## config.mk

```make
export PLATFORM = asap7
export DESIGN_NAME = memory_arbiter
export DESIGN_NICKNAME = d
export VERILOG_FILES = /design/src/rtl/memory_pkg.sv /design/src/rtl/memory_bank.sv /design/src/rtl/memory_arbiter.sv
export SDC_FILE = /design/constraint.sdc
export NUM_CORES = 1
export LEC_CHECK = 0
export ABC_CLOCK_PERIOD_IN_PS = 330
export BUFFER_PORTS_ARGS = -buffer_cell BUFx3_ASAP7_75t_R
export CORE_MARGIN = 3
export CORE_UTILIZATION = 65
export CORNER = BC
export CTS_BUF_LIST = BUFx8_ASAP7_75t_R
export DETAILED_ROUTE_END_ITERATION = 16
export GPL_TIMING_DRIVEN = 0
export PLACE_DENSITY = 0.91
export RECOVER_POWER = 50
export SKIP_LAST_GASP = 1
export SLEW_MARGIN = 20
export SYNTH_ARGS = -nofsm -noshare
export SYNTH_HDL_FRONTEND = slang
export SYNTH_SLANG_ARGS = --single-unit
```

## constraint.sdc

```tcl
# times in ps, capacitances in fF
create_clock -name C -period 330 [get_ports C]
set_input_delay 33 -clock C [delete_from_list [all_inputs] [get_ports C]]
set_output_delay 33 -clock C [all_outputs]
set_load 10 [all_outputs]
```

## src/rtl/memory_pkg.sv

```systemverilog
// Shared definitions for the two-port memory arbiter: FSM encoding and
// default geometry.
package memory_pkg;

    localparam int WIDTH_DEF  = 8;
    localparam int ADDR_W_DEF = 2;

    typedef enum logic [1:0] {
        IDLE = 2'd0,
        ACC  = 2'd1,
        RESP = 2'd2
    } state_t;

endpackage

```

## src/rtl/memory_bank.sv

```systemverilog
// Word storage: one synchronous write port, one combinational read port,
// synchronous clear on R (clear wins over a coincident write).
module memory_bank
    import memory_pkg::*;
#(
    parameter int WIDTH  = WIDTH_DEF,
    parameter int ADDR_W = ADDR_W_DEF
) (
    input  logic              C,
    input  logic              R,
    input  logic              we,
    input  logic [ADDR_W-1:0] waddr,
    input  logic [WIDTH-1:0]  wdata,
    input  logic [ADDR_W-1:0] raddr,
    output logic [WIDTH-1:0]  rdata
);

    logic [WIDTH-1:0] mem [2**ADDR_W];

    always_ff @(posedge C) begin
        if (R) begin
            for (int i = 0; i < 2**ADDR_W; i++) begin
                mem[i] <= '0;
            end
        end else if (we) begin
            mem[waddr] <= wdata;
        end
    end

    assign rdata = mem[raddr];

endmodule

```

## src/rtl/memory_arbiter.sv

```systemverilog
// Two-port arbiter in front of a single memory_bank; one access per 3 cycles.
// Define MEMORY_ARB_ROUND_ROBIN_EN for round-robin instead of port-0 priority.
module memory_arbiter
    import memory_pkg::*;
#(
    parameter int WIDTH  = WIDTH_DEF,
    parameter int ADDR_W = ADDR_W_DEF
) (
    input  logic              C,
    input  logic              R,
    input  logic              req0,
    input  logic              req1,
    input  logic              we0,
    input  logic              we1,
    input  logic [ADDR_W-1:0] addr0,
    input  logic [ADDR_W-1:0] addr1,
    input  logic [WIDTH-1:0]  wdata0,
    input  logic [WIDTH-1:0]  wdata1,
    output logic              ack0,
    output logic              ack1,
    output logic [WIDTH-1:0]  rdata,
    output logic              busy
);

    state_t            state;
    state_t            state_nxt;
    logic              grant;
    logic              win;
    logic              owner;
    logic              l_we;
    logic [ADDR_W-1:0] l_addr;
    logic [WIDTH-1:0]  l_wdata;
    logic [WIDTH-1:0]  bank_rdata;

    assign grant = (state == IDLE) && (req0 || req1);

`ifdef MEMORY_ARB_ROUND_ROBIN_EN
    logic last;

    // On a tie, the port that was not served last wins
    assign win = (req0 && req1) ? ~last : ~req0;

    always_ff @(posedge C) begin
        if (R) begin
            last <= 1'b1;
        end else if (grant) begin
            last <= win;
        end
    end
`else
    assign win = ~req0;
`endif

    always_comb begin
        state_nxt = state;
        busy      = (state != IDLE);
        ack0      = 1'b0;
        ack1      = 1'b0;
        unique case (state)
            IDLE: if (req0 || req1) state_nxt = ACC;
            ACC:  state_nxt = RESP;
            RESP: begin
                state_nxt = IDLE;
                ack0      = ~owner;
                ack1      = owner;
            end
            default: state_nxt = IDLE;
        endcase
    end

    always_ff @(posedge C) begin
        if (R) begin
            state   <= IDLE;
            owner   <= 1'b0;
            l_we    <= 1'b0;
            l_addr  <= '0;
            l_wdata <= '0;
            rdata   <= '0;
        end else begin
            state <= state_nxt;
            if (grant) begin
                owner   <= win;
                l_we    <= win ? we1 : we0;
                l_addr  <= win ? addr1 : addr0;
                l_wdata <= win ? wdata1 : wdata0;
            end
            if (state == ACC && !l_we) begin
                rdata <= bank_rdata;
            end
        end
    end

    memory_bank #(
        .WIDTH  (WIDTH),
        .ADDR_W (ADDR_W)
    ) u_bank (
        .C     (C),
        .R     (R),
        .we    (state == ACC && l_we),
        .waddr (l_addr),
        .wdata (l_wdata),
        .raddr (l_addr),
        .rdata (bank_rdata)
    );

endmodule

```

==> results.py <==
metrics = {
    "outcome": {
        "status": "finished, final reports clean",
    },
    "cells_and_area": {
        "fin_area_sq_um": 44.70,
        "nets": 364,
        "area_delta_synth_final_pct": 13.68,
        "n_antenna_cell": 0,
        "layout-drive-gt1-share_pct": 42.60,
    },
    "logic_synthesis": {
        "async_flop_share_pct": 0,
        "syn-cell-area_sq_um": 39.32,
        "synth_cells": 296,
        "yosysWarnings": 1,
        "synth_top_area_cell": "DFFHQNx1",
        "synth_commonest_cells": "54 x DFFHQNx1, 35 x AO21x1, 28 x AND2x2, 25 x OAI21x1",
        "ys.flop_type": "DFFHQNx1",
        "yosysSeqAreaShare_pct": 40.04,
        "synth.area.top_cells": "DFFHQNx1 40%, AO21x1 7.8%, OAI21x1 7.4%",
        "ys_ff_latch": 54,
        "syn_avg_cell_area_sq_um": 0.1328,
        "yosysMostFrequentCell": "DFFHQNx1",
        "syn_nets": 322,
        "yosys.area.top_type_share_pct": 40.04,
        "synth_cell_types": 26,
    },
    "setup_path": {
        "r2r-start": "state[1]",
        "cp_data_arrival_time_ps": 159,
        "reg2regPathDepth": 6,
        "critPathLaunch": "state[1]",
        "crit_type": "reg -> out",
        "r2r_setup_slack_ps": 155,
        "start_kind": "flop",
        "endpoint_kind": "primary output",
        "cp.required_ps": 297,
        "crit_path_max_fanout": 8,
    },
    "die": {
        "start_util_pct": 69.85,
        "dieWidth_um": 13.78,
        "ios": 37,
        "coreArea_sq_um": 56.29,
        "row_count": 27,
        "die_h_um": 13.78,
        "dieArea_sq_um": 189.8,
    },
    "place": {
        "finalWeightedCongestion": 0.5426,
        "hpwl_um": 646.3,
        "port-buffer-count": 35,
        "placed_area_sq_um": 43.96,
    },
    "detailed_routing": {
        "drc": 0,
        "final_antenna_net_count": 0,
        "drt_first_pass_iters": 4,
        "drtIter0Drc": 63,
        "wirelength_um": 830,
        "num_vias": 2811,
        "wire_per_inst_um": 2.117,
        "via_per_inst": 7.171,
    },
    "global_route": {
        "grt_pass1_wl_mm": 1.317,
        "gr-total-overflow": 0,
        "first_global_vias": 2658,
        "track_usage_pct": 5.270,
        "grt_max_degree": 16,
    },
    "cts": {
        "postCtsHoldBufs": 0,
        "cts_resized": 0,
        "clock_sinks": 54,
        "cts_post_setup_buffers_inserted": 0,
        "cts_buffers": 5,
        "clock_latency_ps": 38,
        "htree_levels": 2,
        "cts_tree": "built",
        "cts_root_buf": "BUFx8",
        "cts_buffer_depth": 2,
        "path_clk_slew_ps": 14,
    },
    "power_and_ir_drop": {
        "clockPowerShare_pct": 28.2,
        "internal_power_uw": 412.1,
        "power.switching_uw": 168.7,
        "switching_share_pct": 29.05,
        "p_leak_nw": 28.25,
        "max-vdd-ir-drop_mv": 4.404,
        "power.share.sequential_pct": 46.7,
        "p_comb_share_pct": 25.1,
        "p_per_area_mw_per_mm2": 12990,
    },
    "timing": {
        "hold_viol_final": 0,
        "fmax_mhz": 5205,
        "rsz0062_at_grt": "false",
        "finalCritPeriodShare_pct": 58.22,
        "final-setup-viol-count": 0,
        "fin_crit_ps": 192.1,
        "worstMarginPinSlew_ps": 46.93,
        "slew_viol_final": 0,
        "fin_setup_tns_ps": 0,
        "maxSlewHeadroom_pct": 85.33,
        "fin_hold_ws_ps": 23.82,
        "skew_ps": 2.818,
    },
    "hold_path": {
        "min_path_type": "in -> reg",
        "min_from": "req1",
        "hold_depth": 4,
    },
    "run": {
        "drv_cap": 0,
    },
}
-- cell usage in the layout (no fill, tap or decap), drive strengths merged --
cell	n
AOI21	8
AO221	1
AO222	8
OR2	8
OR3	19
AND5	1
OAI21	25
OR4	9
DFFHQN	54
OA22	8
AND4	4
AO21	35
INV	20
NOR2	11
BUF	70
NAND2	15
AND2	29
OA211	11
AND3	2
-- power groups by stage --
stage | clock network, mW | registers, mW | logic [mW]
2_1_floorplan | 0 | 0.279 | 0.120
3_3_place_gp | 0 | 0.280 | 0.148
3_5_place_dp | 0 | 0.280 | 0.150
4_1_cts | 0.163 | 0.272 | 0.150
5_1_grt | 0.170 | 0.272 | 0.151
6_report | 0.164 | 0.271 | 0.146
-- critical path, stage by stage, from the launching register on --
cell      delay [ps]
DFFHQNx1          35
BUFx2             24
INVx1             18
AND3x1            21
BUFx3             21
-- cells by family (layout without fill, tap and decap cells) --
group                  after synthesis  in the layout  share of synthesized area [%]
AO/OA/AOI/OAI                       96             96                          27.73
buffers and inverters               48             90                          8.491
flip-flops                          54             54                          40.04
AND/OR/NAND/NOR                     98             98                          23.73
-- flip-flops by register name (all words and copies together) (netlist names) --
signal,count
l_addr,2
l_wdata,8
l_we,1
owner,1
rdata,8
state,2
u_bank.mem,32
-- area by class of cell --
class	count	area [sq um]
Fill cell	295	11.59
Tap cell	54	1.575
Sequential cell	54	15.75
Inverter	19	0.8748
Clock buffer	6	1.050
Multi-Input combinational cell	194	20.16
Buffer	29	2.274
Timing Repair Buffer	35	2.945
Clock inverter	1	0.07290
-- per-stage QoR --
stage               power [mW]  utilization (%)  instances  setup slack, ps
floorplan               0.3992                -        296            174.6
global placement        0.4278            78.09        385            165.9
detailed placement      0.4293            78.09        385            164.6
CTS                     0.5848            80.08        392            149.7
global route            0.5928            79.41        392            130.3
finish                  0.5809            79.41        392            137.9
-- final timing paths --
check,to
hold reg to reg,u_bank.mem[2][0]
setup reg to reg,l_addr[0]
setup / recovery,ack0
hold / removal,owner
-- metal layers --
metal | wire, um | part of all wire, % | global-route usage, % | vias up
M7 | 0 | 0 | 0 | -
M6 | 0 | 0 | 0 | 0
M5 | 35 | 4.2 | 1.791 | 0
M4 | 114 | 14 | 3.075 | 35
M3 | 400 | 48 | 10.36 | 174
M2 | 280 | 34 | 10.40 | 1489
M1 | - | - | - | 1113
Note: power is estimated with default switching activity, not from simulation.
